$ cat config.mk
export PLATFORM = asap7
export DESIGN_NAME = pong_score_fsm
export DESIGN_NICKNAME = d
export VERILOG_FILES = /design/src/rtl/pong_score_fsm.sv
export SDC_FILE = /design/constraint.sdc
export NUM_CORES = 1
export LEC_CHECK = 0
export ABC_CLOCK_PERIOD_IN_PS = 359
export BUFFER_PORTS_ARGS = -buffer_cell BUFx2_ASAP7_75t_R
export CAP_MARGIN = 15
export CORE_ASPECT_RATIO = 0.75
export CORE_MARGIN = 1
export CORE_UTILIZATION = 52
export CORNER = BC
export DETAILED_ROUTE_END_ITERATION = 7
export PLACE_DENSITY_LB_ADDON = 0.2
export SLEW_MARGIN = 30
export SYNTH_ARGS = -nofsm -noshare
export SYNTH_HDL_FRONTEND = slang
export SYNTH_SLANG_ARGS = --single-unit
$ cat constraint.sdc
# times in ps, capacitances in fF
create_clock -name game_clk -period 359 [get_ports game_clk]
set_input_delay 71.8 -clock game_clk [delete_from_list [all_inputs] [get_ports game_clk]]
set_output_delay 71.8 -clock game_clk [all_outputs]
set_load 1 [all_outputs]
$ cat src/rtl/pong_score_fsm.sv
// Pong match controller: wall hit/miss decisions, scores and match sequencing.
// Define WIN_BY_TWO_EN so that a match only ends once the scorer also leads by two points.
//
// state | meaning
// ------+---------------------------------------------------------
// IDLE  | waiting for start; ball held
// SERVE | ball held and re-centred for SERVE_TICKS cycles
// PLAY  | ball free; wall contacts decide hit or miss
// POINT | pause for POINT_TICKS cycles after a point is scored
// OVER  | match finished; scores frozen until a start rising edge
module pong_score_fsm #(
    parameter int WIN_SCORE   = 7,
    parameter int SERVE_TICKS = 60,
    parameter int POINT_TICKS = 30,
    parameter int PADDLE_H    = 40
) (
    input  logic       game_clk,
    input  logic       reset,
    input  logic       start,
    input  logic [9:0] x_ball,
    input  logic [9:0] y_ball,
    input  logic [4:0] height_ball,
    input  logic [4:0] width_ball,
    input  logic [9:0] x_lwall,
    input  logic [9:0] x_rwall,
    input  logic [9:0] y_lpaddle,
    input  logic [9:0] y_rpaddle,
    output logic       ball_hold,
    output logic       serve_dir,
    output logic [3:0] score_l,
    output logic [3:0] score_r,
    output logic       hit_l,
    output logic       hit_r,
    output logic [2:0] state,
    output logic       winner
);

    typedef enum logic [2:0] {
        S_IDLE  = 3'd0,
        S_SERVE = 3'd1,
        S_PLAY  = 3'd2,
        S_POINT = 3'd3,
        S_OVER  = 3'd4
    } state_t;

    localparam int TMAX  = (SERVE_TICKS > POINT_TICKS) ? SERVE_TICKS : POINT_TICKS;
    localparam int CNT_W = (TMAX > 1) ? $clog2(TMAX) : 1;
    localparam logic [CNT_W-1:0] SERVE_LD = CNT_W'(SERVE_TICKS - 1);
    localparam logic [CNT_W-1:0] POINT_LD = CNT_W'(POINT_TICKS - 1);
    localparam logic [3:0]       WIN4     = 4'(WIN_SCORE);
    localparam logic [10:0]      PH11     = 11'(PADDLE_H);

    state_t           st, st_nx;
    logic [CNT_W-1:0] cnt, cnt_nx;
    logic [3:0]       score_l_nx, score_r_nx;
    logic             dir_nx, winner_nx, hit_l_nx, hit_r_nx;
    logic             win_pend, win_pend_nx;
    logic             cl_prev, cr_prev, start_prev;

    logic             cl, cr, ovl, ovr, cl_edge, cr_edge;
    logic [3:0]       l_inc, r_inc;
    logic             l_wins, r_wins;

    // 11-bit arithmetic so ball edge + size never wraps near the screen limit
    assign cl  = {1'b0, x_ball} <= {1'b0, x_lwall};
    assign cr  = ({1'b0, x_ball} + {6'b0, width_ball}) >= {1'b0, x_rwall};
    assign ovl = (({1'b0, y_ball} + {6'b0, height_ball}) > {1'b0, y_lpaddle}) &&
                 ({1'b0, y_ball} < ({1'b0, y_lpaddle} + PH11));
    assign ovr = (({1'b0, y_ball} + {6'b0, height_ball}) > {1'b0, y_rpaddle}) &&
                 ({1'b0, y_ball} < ({1'b0, y_rpaddle} + PH11));

    assign cl_edge = cl & ~cl_prev;
    assign cr_edge = cr & ~cr_prev;

    assign l_inc = (score_l == 4'hF) ? 4'hF : score_l + 4'd1;
    assign r_inc = (score_r == 4'hF) ? 4'hF : score_r + 4'd1;

    // Match outcome is decided when the point is scored, using pre-point scores,
    // so that a saturated 15-15 can still be told apart from a fresh 15-15.
`ifdef WIN_BY_TWO_EN
    assign l_wins = (l_inc >= WIN4) &&
                    (({1'b0, l_inc} >= ({1'b0, score_r} + 5'd2)) ||
                     (score_l == 4'hF && score_r == 4'hF));
    assign r_wins = (r_inc >= WIN4) &&
                    (({1'b0, r_inc} >= ({1'b0, score_l} + 5'd2)) ||
                     (score_l == 4'hF && score_r == 4'hF));
`else
    assign l_wins = l_inc >= WIN4;
    assign r_wins = r_inc >= WIN4;
`endif

    assign ball_hold = (st != S_PLAY);
    assign state     = st;

    always_ff @(posedge game_clk or negedge reset) begin
        if (!reset) begin
            st         <= S_IDLE;
            cnt        <= '0;
            score_l    <= 4'd0;
            score_r    <= 4'd0;
            serve_dir  <= 1'b0;
            winner     <= 1'b0;
            hit_l      <= 1'b0;
            hit_r      <= 1'b0;
            win_pend   <= 1'b0;
            cl_prev    <= 1'b0;
            cr_prev    <= 1'b0;
            start_prev <= 1'b0;
        end else begin
            st         <= st_nx;
            cnt        <= cnt_nx;
            score_l    <= score_l_nx;
            score_r    <= score_r_nx;
            serve_dir  <= dir_nx;
            winner     <= winner_nx;
            hit_l      <= hit_l_nx;
            hit_r      <= hit_r_nx;
            win_pend   <= win_pend_nx;
            cl_prev    <= cl;
            cr_prev    <= cr;
            start_prev <= start;
        end
    end

    always_comb begin
        st_nx       = st;
        cnt_nx      = cnt;
        score_l_nx  = score_l;
        score_r_nx  = score_r;
        dir_nx      = serve_dir;
        winner_nx   = winner;
        hit_l_nx    = 1'b0;
        hit_r_nx    = 1'b0;
        win_pend_nx = win_pend;
        case (st)
            S_IDLE: begin
                if (start) begin
                    st_nx  = S_SERVE;
                    cnt_nx = SERVE_LD;
                end
            end
            S_SERVE: begin
                if (cnt == '0) st_nx = S_PLAY;
                else           cnt_nx = cnt - CNT_W'(1);
            end
            S_PLAY: begin
                // left wall has priority when both contacts rise together
                if (cl_edge) begin
                    if (ovl) begin
                        hit_l_nx = 1'b1;
                    end else begin
                        score_r_nx  = r_inc;
                        dir_nx      = 1'b0;
                        win_pend_nx = r_wins;
                        st_nx       = S_POINT;
                        cnt_nx      = POINT_LD;
                    end
                end else if (cr_edge) begin
                    if (ovr) begin
                        hit_r_nx = 1'b1;
                    end else begin
                        score_l_nx  = l_inc;
                        dir_nx      = 1'b1;
                        win_pend_nx = l_wins;
                        st_nx       = S_POINT;
                        cnt_nx      = POINT_LD;
                    end
                end
            end
            S_POINT: begin
                if (cnt == '0) begin
                    if (win_pend) begin
                        st_nx     = S_OVER;
                        winner_nx = ~serve_dir;
                    end else begin
                        st_nx  = S_SERVE;
                        cnt_nx = SERVE_LD;
                    end
                end else begin
                    cnt_nx = cnt - CNT_W'(1);
                end
            end
            S_OVER: begin
                if (start && !start_prev) begin
                    score_l_nx  = 4'd0;
                    score_r_nx  = 4'd0;
                    win_pend_nx = 1'b0;
                    st_nx       = S_SERVE;
                    cnt_nx      = SERVE_LD;
                end
            end
            default: st_nx = S_IDLE;
        endcase
    end

endmodule

---- Yosys cells after proc, flatten, opt, wreduce, memory -nomap -nowiden ----
Index checks and enable logic that the tools add are counted.
word-level totals
  register bits after elaboration ......... 25
  bits in latches ......................... 0
  bits in writable memories ............... 0
  ROM bits ................................ 0
  input bits .............................. 73
  output and inout bits ................... 16
  memories kept ........................... 0
operators by class
  add/subtract/negate cells ............... 7
  multiply operators ...................... 0
  divide/modulo/power cells ............... 0
  $lt $le $gt $ge ......................... 8
  eq/ne operators ......................... 23
  shift-type cells ........................ 0
  muxes and demuxes ....................... 47
  bitwise gates (word level) .............. 5
  reductions and logical operators ........ 16
operator list
  cell                                                 number
  two-way mux 6 bit                                    9
  two-way mux 4 bit                                    8
  one-hot mux 6 bit (5 select lines)                   1
  two-way mux 3 bit                                    9
  adder 10 x 5 -> 11 bit                               2
  adder 10 x 6 -> 11 bit, second input constant        2
  greater-than comparator 11 x 10 -> 1 bit             2
  < comparator 10 x 11 -> 1 bit                        2
  inequality test 2 bit, second input constant         11
  two-way mux 1 bit                                    16
  one-hot mux 4 bit (2 select lines)                   2
  one-hot mux 3 bit (5 select lines)                   1
  inequality test 3 bit, second input constant         4
  >= comparator 11 x 10 -> 1 bit                       1
  less-or-equal comparator 10 bit                      1
  AND reduction 5 bit                                  2
  adder 4 x 1 -> 4 bit, second input constant          2
  equality test 4 bit, second input constant           2
  >= comparator 4 x 3 -> 1 bit, second input constant  2
  AND reduction 4 bit                                  2
  AND reduction 8 bit                                  1
  AND reduction 7 bit                                  1
  equality test 3 x 2 -> 1 bit, second input constant  2
  zero test 6 bit                                      1
  14 further kinds                                     20

---- Longest topological paths before layout ----
Gate-level depths: netlist of run 1.
  word-level depth ........................ 7
  gate-level depth with buffers ........... 17

---- Worst setup path after synthesis of run 1 ----
OpenSTA, ideal clock, no wires.
  path type ............................... input-to-reg
  start ................................... in y_ball[0]
  end ..................................... reg cnt[4]
  arrival ................................. 389.8 ps
  data required time ...................... 344.4 ps
  setup slack ............................. -45.4 ps
  cell stages on the path ................. 17
  path buffers ............................ 3
  cells stage by stage .................... BUFx2 AND2x2 FAx1 INVx1 OA211x2 BUFx6f OAI21x1 INVx4 AND3x1 OR4x1 OR4x1 OAI22x1 AO211x2 AND4x1 BUFx6f OA21x2 OA21x2
between the ends
  word-level cells in the longest chain between the ends .. 5
ends and longest elaborated chain
  item                                                         RTL line  RTL
  from (decl)                                                  21        input logic [9:0] y_ball,
  adder 10 x 5 -> 11 bit                                       67, 69
  greater-than comparator 11 x 10 -> 1 bit (on tied branches)  69, 67
  logical AND 1 bit (on tied branches)                         69, 67
  inequality test 3 bit (no source line)                       n/a
  AND reduction 8 bit (no source line) *                       n/a
  to (signal assigned)                                         111       cnt <= cnt_nx;
  to (decl)                                                    54        logic [CNT_W-1:0] cnt, cnt_nx;
Mark *: on every way between the ends. The rest lies on a longest branch, timed or not.
A chain may end at the register's enable or synchronous reset.

---- Worst setup path after layout of run 1 ----
  start ................................... in y_ball[0]
  end ..................................... reg cnt[1]
Same word-level chain as after synthesis.

==> results of run 1 <==
[per-stage QoR]
stage	util	hold WS [ps]	worst slack, ps
final	0.6530	31.27	13.63
after global routing	0.6530	30.62	0.3166
after CTS	0.6509	30.89	9.879
after detailed placement	0.6473	42.14	-32.07
after global placement	0.6473	41.27	-29.96
after floorplan	-	39.19	-30.42
[worst max-delay path by stage]
stage	to	cells after the start	slack, ps
floorplan	cnt[5]$_DFFE_PN0P_	17	-30
global placement	cnt[3]$_DFFE_PN0P_	15	-30
detailed placement	cnt[3]$_DFFE_PN0P_	15	-32
CTS	cnt[3]$_DFFE_PN0P_	15	10
global route	cnt[2]$_DFFE_PN0P_	16	0.3
finish	cnt[1]$_DFFE_PN0P_	17	14
[cell type report]
| class | instances | share of cell area |
|---|---|---|
| sequential | 25 | 0.1365 |
| timing repair buffer | 141 | 0.1604 |
| tap | 66 | 0.02772 |
| inverter | 72 | 0.04599 |
| tie | 25 | 0.01575 |
| multi-input combinational | 352 | 0.6081 |
| clock buffer | 4 | 0.005460 |
[report_power, final]
group | internal (W) | switching (W)
Sequential | 0.000146 | 0.0000483
Clock | 0.0000238 | 0.0000315
Combinational | 0.000260 | 0.000223
[routing by layer]
metal  vias to the layer above  wire length [µm]  global-route usage
M6                           0                 0                   0
M4                          47               110             0.02771
M7                           -                 0                   0
M3                         248               567              0.1871
M5                           0                42             0.02031
M1                        1943                 -                   -
M2                        2567               461              0.2158
[cells in the final DEF, fill, tap and decap left out, types with 18 or more instances in the layout]
master and n:
XNOR2x2 36, BUFx2 89, INVx1 71, AO21x1 38, BUFx3 51, AND2x2 22, OA21x2 25, AND3x1 26
OR3x1 18, TIEHIx1 25, DFFASRHQNx1 25
[flip-flops by register name (all words and copies together), names as in the netlist, 3 cells and up]
signal and cells:
cnt 6, score_l 4, score_r 4, state 3
[cell families after synthesis]
family	Yosys count	synth area share
compound gates	158	0.3522
xor+xnor	46	0.1314
fa+ha+maj	20	0.05053
buf+inv	87	0.08163
flops	25	0.1684
other cells	1	0.0007774
simple gates	128	0.2151
[repair_timing]
action                     CTS  global route
setup buffers                0             2
gates resized for setup      0             2
setup endpoints to repair    0             5
[cells in the mapped netlist, types with 2 or more instances]
cell type    instances  share of area
AND2x2              23          0.036
NOR2x1              15          0.023
AO221x1              6          0.016
BUFx2                8          0.010
AND5x1               2         0.0041
DFFASRHQNx1         25           0.17
OA33x2               2         0.0052
AO32x1               6          0.012
OAI21x1              8          0.017
OA21x2              25          0.045
AOI22x1              6          0.016
INVx1               71          0.055
AO21x1              38          0.059
AO211x2              3          0.012
XOR2x2               9          0.026
XNOR2x2             36           0.10
AO31x2               6          0.025
AND3x1              26          0.040
OR3x1               18          0.028
OA31x2               5          0.019
NAND2x1              9          0.014
FAx1                 3          0.011
AO22x1               3         0.0070
OA22x2               5          0.013
MAJx2               17          0.040
BUFx6f               3         0.0078
AOI21x1             14          0.029
AOI211x1             5          0.016
OAI22x1              6          0.016
NOR3x1               6          0.017
AND4x1               3         0.0054
OR2x2               11          0.017
OR4x1               12          0.022
BUFx3                3         0.0047
OA211x2             16          0.033
[worst max-delay path, delay by kind of cell]
family	cells	cell delay (ps)
AO/OA/AOI/OAI	7	135
adder cells (fa/ha/maj)	1	16
AND/OR/NAND/NOR	4	66
buffers and inverters	5	79
==> results.md, run 1 <==
- Crit. End Element: register
- Chip Width: 14.01 µm
- Outcome: finished, final reports clean
- Hold Path End: start_prev$_DFF_PN0_
- Effective utilization at floorplan: 0.5291
- Crit start category: primary input
- Htree depth: 1
- Leak: 42.65 nW
- Main synth FF type: DFFASRHQNx1
- Hold Crit Depth: 1
- Yosys warning total: 1
- CTS Buf Count: 3
- Max_slew headroom: 0.7486
- DRC Markers: 0
- Post-synthesis sequential area ratio: 0.1684
- Die height: 11.01 µm
- Layout Cells excl Fill: 685
- Num rows: 33
- Final Cycle Share: 0.9620
- Die area: 154.2 µm²
- Global-route wire length before repair: 1952 µm
- Min Clock Period, post-route: 345.4 ps
- CTS tree: built
- Fmax: 2895 MHz
- Required @ worst endpoint: 386 ps
- Worst-Skew Late Latency: 41 ps
- Worst Path Arrival: 372 ps
- Synth Instances: 465
- Io pins: 89
- Final GP Congestion: 0.5744
- Total design power: 0.0007326 W
- Largest stage delay on the critical path: 30 ps
- Aggregate global routing overflow: 0
- Clk slew on worst S/H paths: 20 ps
- Hold-fix buffers, CTS: 0
- GRT Total Usage: 0.09299
- Fill cells: 605
- R2r worst-path depth: 9
- Fin. max-slew vios: 0
- Synth unique cells: 46
- Final Skew: 2.551 ps
- Worst Tran Pin Value: 80.46 ps
- Hold_sp: start
- Pin count of the biggest net entering global routing: 26
- Kind of critical path: in -> reg
- Initial DRC count: 143
- WL per Instance: 1.724 µm
- Buffers on Ports: 88
- Post-Place Cells: 679
- Setup TNS: 0 ps
- Critical path peak fanout: 7
- Core box area: 106.3 µm²
- CTS max path bufs: 2
- PD cells: 10,550 mW/mm²
- Share of layout cells above drive strength 1: 0.4992
- Synth Cell Area: 56.26 µm²
- Asr flop ratio synth: 1.000
- RR Startpoint: state[1]$_DFFE_PN0P_
- R2R Setup Slk: 103 ps
- Vias in the first global route: 4,584
- DR pass1 iterations: 4
- Root Buffer: BUFx4
- Register area: 9.477 µm²
- Fin nets: 696
- Area of the multi-input gates: 42.22 µm²
- Routed vias/inst: 7.015
- Drt total wl: 1181 µm
- Remaining antenna violation count after routing: 0
- Setup crit start: y_ball[0]
- Dpl hpwl: 1026 µm
- Synthesized flop and latch total: 25
- CP dominant cell by count: OA31x2
- # setup viols final: 0
- Slowest cell on crit path: AND4x2
- CP Cell Sequence: BUFx2 > AND2x4 > FAx1 > INVx1 > OA211x2 > BUFx3 > NOR3x1 > BUFx3 > OA31x2 > AOI21x1 > OA31x2 > OA31x2 > AO211x2 > AND4x2 > BUFx4f > NAND2x1 > AOI22x1
- Post-route cell area: 69.43 µm²
- Final hold vios: 0
- P&R area growth vs syn: 23.40%
- Syn avg cell area: 0.1210 µm²
- Peak VDD IR: 0.003818 V
- N_diodes: 0
- # clock sinks: 25
- Max-cap violations: 0
- HP Class: in -> reg
- RSZ-0062 raised after global routing: no
- RR Endpoint: cnt[1]$_DFFE_PN0P_
- Placed inst area: 68.83 µm²
- Vias post-DR: 4,805
Power figures use the tool's default switching activity.
==> run 2: changes to the inputs <==
CORE_ASPECT_RATIO = default   (was 0.75)
CTS_BUF_LIST = BUFx8_ASAP7_75t_R   (was default)
TNS_END_PERCENT = 20   (was default)
==> results.md, run 2 (synthesis gave the netlist of run 1 again) <==
- Outcome: finished, final reports clean
- Hold_sp: start
- Share of layout cells above drive strength 1: 0.5016
- Slack of the critical path: 6.623 ps
- CTS max path bufs: 2
- Kind of critical path: in -> reg
- Fmax: 2838 MHz
- Effective utilization at floorplan: 0.5289
- PD cells: 10,810 mW/mm²
- Vias post-DR: 4,712
- Peak VDD IR: 0.007040 V
- Setup TNS: 0 ps
- M2 Use GR: 0.1946
- Fin. max-slew vios: 0
- Fin nets: 699
- N_diodes: 0
- CTS tree: built
- Core box area: 106.4 µm²
- Leak: 43.25 nW
- Chip Width: 12.40 µm
- Worst-Skew Late Latency: 35 ps
- Io pins: 89
- Min Clock Period, post-route: 352.4 ps
- Die height: 12.40 µm
- Vias in the first global route: 4,664
- Root Buffer: BUFx8
- Buffers on Ports: 88
- GRT busiest layer: M3
- Critical path peak fanout: 7
- Die area: 153.8 µm²
- Dpl ws: -40.17 ps
- Max_slew headroom: 0.7508
- Most frequent cells in the layout: 86 x BUFx2, 72 x INVx1, 53 x BUFx3, 38 x AO21x1, 36 x XNOR2x2
- Crit start category: primary input
- Worst Tran Pin Value: 79.74 ps
- RR Startpoint: state[1]$_DFFE_PN0P_
- Grt M4 use: 0.02000
- Remaining antenna violation count after routing: 0
- Hold Path End: start_prev$_DFF_PN0_
- Initial DRC count: 65
- # clock sinks: 25
- WL per Instance: 1.660 µm
- Post-route cell area: 70.47 µm²
- Placed inst area: 69.44 µm²
- Final Skew: 2.245 ps
- Max-cap violations: 0
- Hold Crit Depth: 1
- RSZ-0062 raised after global routing: yes
- Largest regs: cnt x6, score_l x4, score_r x4
- Final Cycle Share: 0.9816
- R2r worst-path depth: 9
- # setup viols final: 0
- Aggregate global routing overflow: 0
- M3 Use GR: 0.2119
- Most flops, register: cnt
- Num rows: 38
- Global-route wire length before repair: 1944 µm
- Max FFs per register: 6
- DR pass1 iterations: 4
- Htree depth: 1
- Drt total wl: 1159 µm
- Crit. End Element: register
- RR Endpoint: cnt[5]$_DFFE_PN0P_
- P&R area growth vs syn: 25.24%
- CTS Buf Count: 3
- Final GP Congestion: 0.5456
- Worst Path Arrival: 373 ps
- Most common cell after layout, fill and taps aside: BUFx2
- Pin count of the biggest net entering global routing: 26
- Required @ worst endpoint: 380 ps
- Fill cells: 608
- R2R Setup Slk: 99 ps
- Clk slew on worst S/H paths: 13 ps
- DRC Markers: 0
- Final hold vios: 0
- HP Class: in -> reg
- Routed vias/inst: 6.751
- GRT Total Usage: 0.09291
- Dpl hpwl: 1019 µm
run 2: changes by cell type in the layout (fill, tap and decap cells not counted), sizes merged:
cell  before  now
BUF      145  147
INV       72   73
run 2: area by class of cell:
cell class / instances / area (µm²) / area share
Clock inverter: 1 / 0.04374 / 0.0006207
Multi-Input combinational cell: 352 / 42.28 / 0.6000
Clock buffer: 3 / 0.5249 / 0.007449
Tie cell: 25 / 1.094 / 0.01552
Tap cell: 76 / 2.216 / 0.03145
Sequential cell: 25 / 9.477 / 0.1345
Inverter: 72 / 3.193 / 0.04531
Timing Repair Buffer: 144 / 11.63 / 0.1651
run 2: worst max-delay path, stage by stage:
cell and delay (ps):
BUFx2 11, INVx1 9, FAx1 25, MAJx2 24
AO221x1 21, AND4x1 24, XNOR2x2 27, XOR2x2 24
OA211x2 21, AO32x1 21, BUFx3 14, AND3x1 22
AOI21x1 20, OR3x1 28, AOI21x1 9
run 2: power by group:
part | switching [W] | internal, W | total [W]
combinational | 0.000227 | 0.000270 | 0.000496
sequential | 0.0000484 | 0.000146 | 0.000195
clock | 0.0000314 | 0.0000387 | 0.0000701
run 2: worst max path at each step:
stage	start	end	slack, ps	cells after the start
final	x_ball[1]	score_l[3]$_DFFE_PN0P_	7	15
after global routing	y_ball[0]	cnt[5]$_DFFE_PN0P_	-4	16
after CTS	height_ball[0]	cnt[1]$_DFFE_PN0P_	3	16
after detailed placement	height_ball[0]	cnt[5]$_DFFE_PN0P_	-40	15
after global placement	height_ball[0]	cnt[5]$_DFFE_PN0P_	-35	16
after floorplan	y_ball[0]	cnt[5]$_DFFE_PN0P_	-31	17
run 2: metal layers:
layer / vias to the layer above / routed length [µm]
M3: 209 / 619
M4: 53 / 89
M5: 0 / 40
M2: 2501 / 410
M1: 1949 / -
M7: - / 0
M6: 0 / 0
run 2: timing repair:
item,in CTS,in global routing
setup endpoints to repair,2,6
hold buffers,0,0
cloned,0,0
setup buffers,0,2
gates resized for setup,1,9
pin swaps,0,9
run 2: through the flow:
stage | util | cells | hold slack, ps | power [W]
3_3_place_gp | 0.6528 | 692 | 40.40 | 0.0006713
6_report | 0.6624 | 698 | 37.77 | 0.0007614
4_1_cts | 0.6583 | 696 | 37.34 | 0.0007495
3_5_place_dp | 0.6528 | 692 | 40.85 | 0.0006780
5_1_grt | 0.6624 | 698 | 36.08 | 0.0007913
2_1_floorplan | - | 489 | 39.19 | 0.0005774
==> run 3: changes to the inputs <==
CTS_BUF_LIST = default   (was BUFx8_ASAP7_75t_R)
==> results.md, run 3 (synthesis gave the netlist of run 1 again) <==
- Final GP Congestion: 0.5456
- Total design power: 0.0007367 W
- Leak: 42.95 nW
- Aggregate global routing overflow: 0
- Initial DRC count: 77
- Htree depth: 1
- CP Cell Sequence: BUFx2 > INVx1 > FAx1 > MAJx2 > AO221x1 > AND4x1 > XNOR2x2 > XOR2x2 > OA211x2 > AO32x1 > BUFx3 > AND3x1 > AOI21x1 > OR3x1 > AOI21x1
- Chip Width: 12.40 µm
- # clock sinks: 25
- Die area: 153.8 µm²
- Worst-Skew Late Latency: 37 ps
- CTS tree: built
- Dpl ws: -40.17 ps
- M2 Use GR: 0.1944
- Peak VDD IR: 0.005620 V
- Vias post-DR: 4,760
- Worst Tran Pin Value: 83.13 ps
- Remaining antenna violation count after routing: 0
- Worst Path Arrival: 373 ps
- R2R Setup Slk: 101 ps
- Placed inst area: 69.44 µm²
- Fin nets: 699
- GRT Total Usage: 0.09268
- Most flops, register: cnt
- Critical path peak fanout: 7
- Buffers on Ports: 88
- Final hold vios: 0
- WP depth: 15
- Hold Path End: start_prev$_DFF_PN0_
- Layout Cells excl Fill: 698
- Core box area: 106.4 µm²
- Global-route wire length before repair: 1940 µm
- Most frequent cells in the layout: 90 x BUFx2, 71 x INVx1, 53 x BUFx3, 38 x AO21x1, 36 x XNOR2x2
- Most common cell after layout, fill and taps aside: BUFx2
- Effective utilization at floorplan: 0.5289
- CTS Buf Count: 3
- Max_slew headroom: 0.7402
- Dpl hpwl: 1019 µm
- Die height: 12.40 µm
- PD cells: 10,500 mW/mm²
- N_diodes: 0
- Root Buffer: BUFx2
- Min Clock Period, post-route: 350.2 ps
- WL per Instance: 1.662 µm
- GRT busiest layer: M3
- Io pins: 89
- Post-route cell area: 70.19 µm²
- DRC Markers: 0
- Outcome: finished, final reports clean
- # setup viols final: 0
- Hold_sp: start
- CP dominant cell by count: AOI21x1
- Largest regs: cnt x6, score_l x4, score_r x4
- Fmax: 2856 MHz
- Max-cap violations: 0
- Routed vias/inst: 6.819
- Kind of critical path: in -> reg
- DR pass1 iterations: 4
- Share of layout cells above drive strength 1: 0.5032
- Slack of the critical path: 8.816 ps
- Crit start category: primary input
- CP Buf/Inv Count: 3
- Drt total wl: 1160 µm
- Largest delay share family, worst path: compound AO/OA/AOI/OAI gates
- CTS max path bufs: 2
- RR Startpoint: state[1]$_DFFE_PN0P_
- Required @ worst endpoint: 382 ps
- Num rows: 38
- Final Cycle Share: 0.9754
- Vias in the first global route: 4,655
- Fin. max-slew vios: 0
- RR Endpoint: cnt[5]$_DFFE_PN0P_
- Hold-fix buffers, CTS: 0
- Post-Place Cells: 692
- Clk slew on worst S/H paths: 30 ps
- M3 Use GR: 0.2105
- Hold Crit Depth: 1
- HP Class: in -> reg
- R2r worst-path depth: 9
- P&R area growth vs syn: 24.75%
- Largest stage delay on the critical path: 28 ps
- Pin count of the biggest net entering global routing: 26
- Grt M4 use: 0.02000
- Max FFs per register: 6
- Final Skew: 3.658 ps
- Slowest cell on crit path: OR3x1
- RSZ-0062 raised after global routing: yes
- Crit. End Element: register
run 3: what timing repair did:
item,4_1_cts,5_1_grt
setup endpoints to repair,2,5
setup buffers,0,2
endpoints found under the hold margin,0,0
pin swaps,0,8
resized for setup,1,9
run 3: how the worst max path moves through the flow:
stage	to	slack, ps	from
floorplan	cnt[5]$_DFFE_PN0P_	-31	y_ball[0]
finish	score_l[3]$_DFFE_PN0P_	9	x_ball[1]
global route	cnt[5]$_DFFE_PN0P_	-0.7	y_ball[0]
detailed placement	cnt[5]$_DFFE_PN0P_	-40	height_ball[0]
global placement	cnt[5]$_DFFE_PN0P_	-35	height_ball[0]
CTS	cnt[1]$_DFFE_PN0P_	5	height_ball[0]
run 3: metal layers:
| layer | share of wire | up-vias | routed length (µm) |
|---|---|---|---|
| M1 | - | 1949 | - |
| M2 | 0.35 | 2536 | 411 |
| M3 | 0.53 | 224 | 620 |
| M4 | 0.076 | 51 | 88 |
| M5 | 0.034 | 0 | 39 |
| M6 | 0 | 0 | 0 |
| M7 | 0 | - | 0 |
run 3: report_power, final:
group,switching (W),leakage (nW),internal [W]
clock,0.0000308,0.174,0.0000150
sequential,0.0000483,2.93,0.000146
combinational,0.000227,39.8,0.000270
total,0.000306,43.0,0.000430
run 3: final cells by class:
type,instances,area [µm²]
tie,25,1.094
inverter,72,3.193
fill,609,36.19
clock buffer,4,0.2916
timing repair buffer,144,11.63
multi-input combinational,352,42.28
tap,76,2.216
sequential,25,9.477
run 3: through the flow:
stage | TNS [ps] | hold WS (ps) | util
after floorplan | -210.9 | 39.19 | -
after global placement | -353.4 | 40.40 | 0.6528
after detailed placement | -428.4 | 40.85 | 0.6528
after CTS | 0 | 32.00 | 0.6557
after global routing | -0.6898 | 31.07 | 0.6598
final | 0 | 33.15 | 0.6598
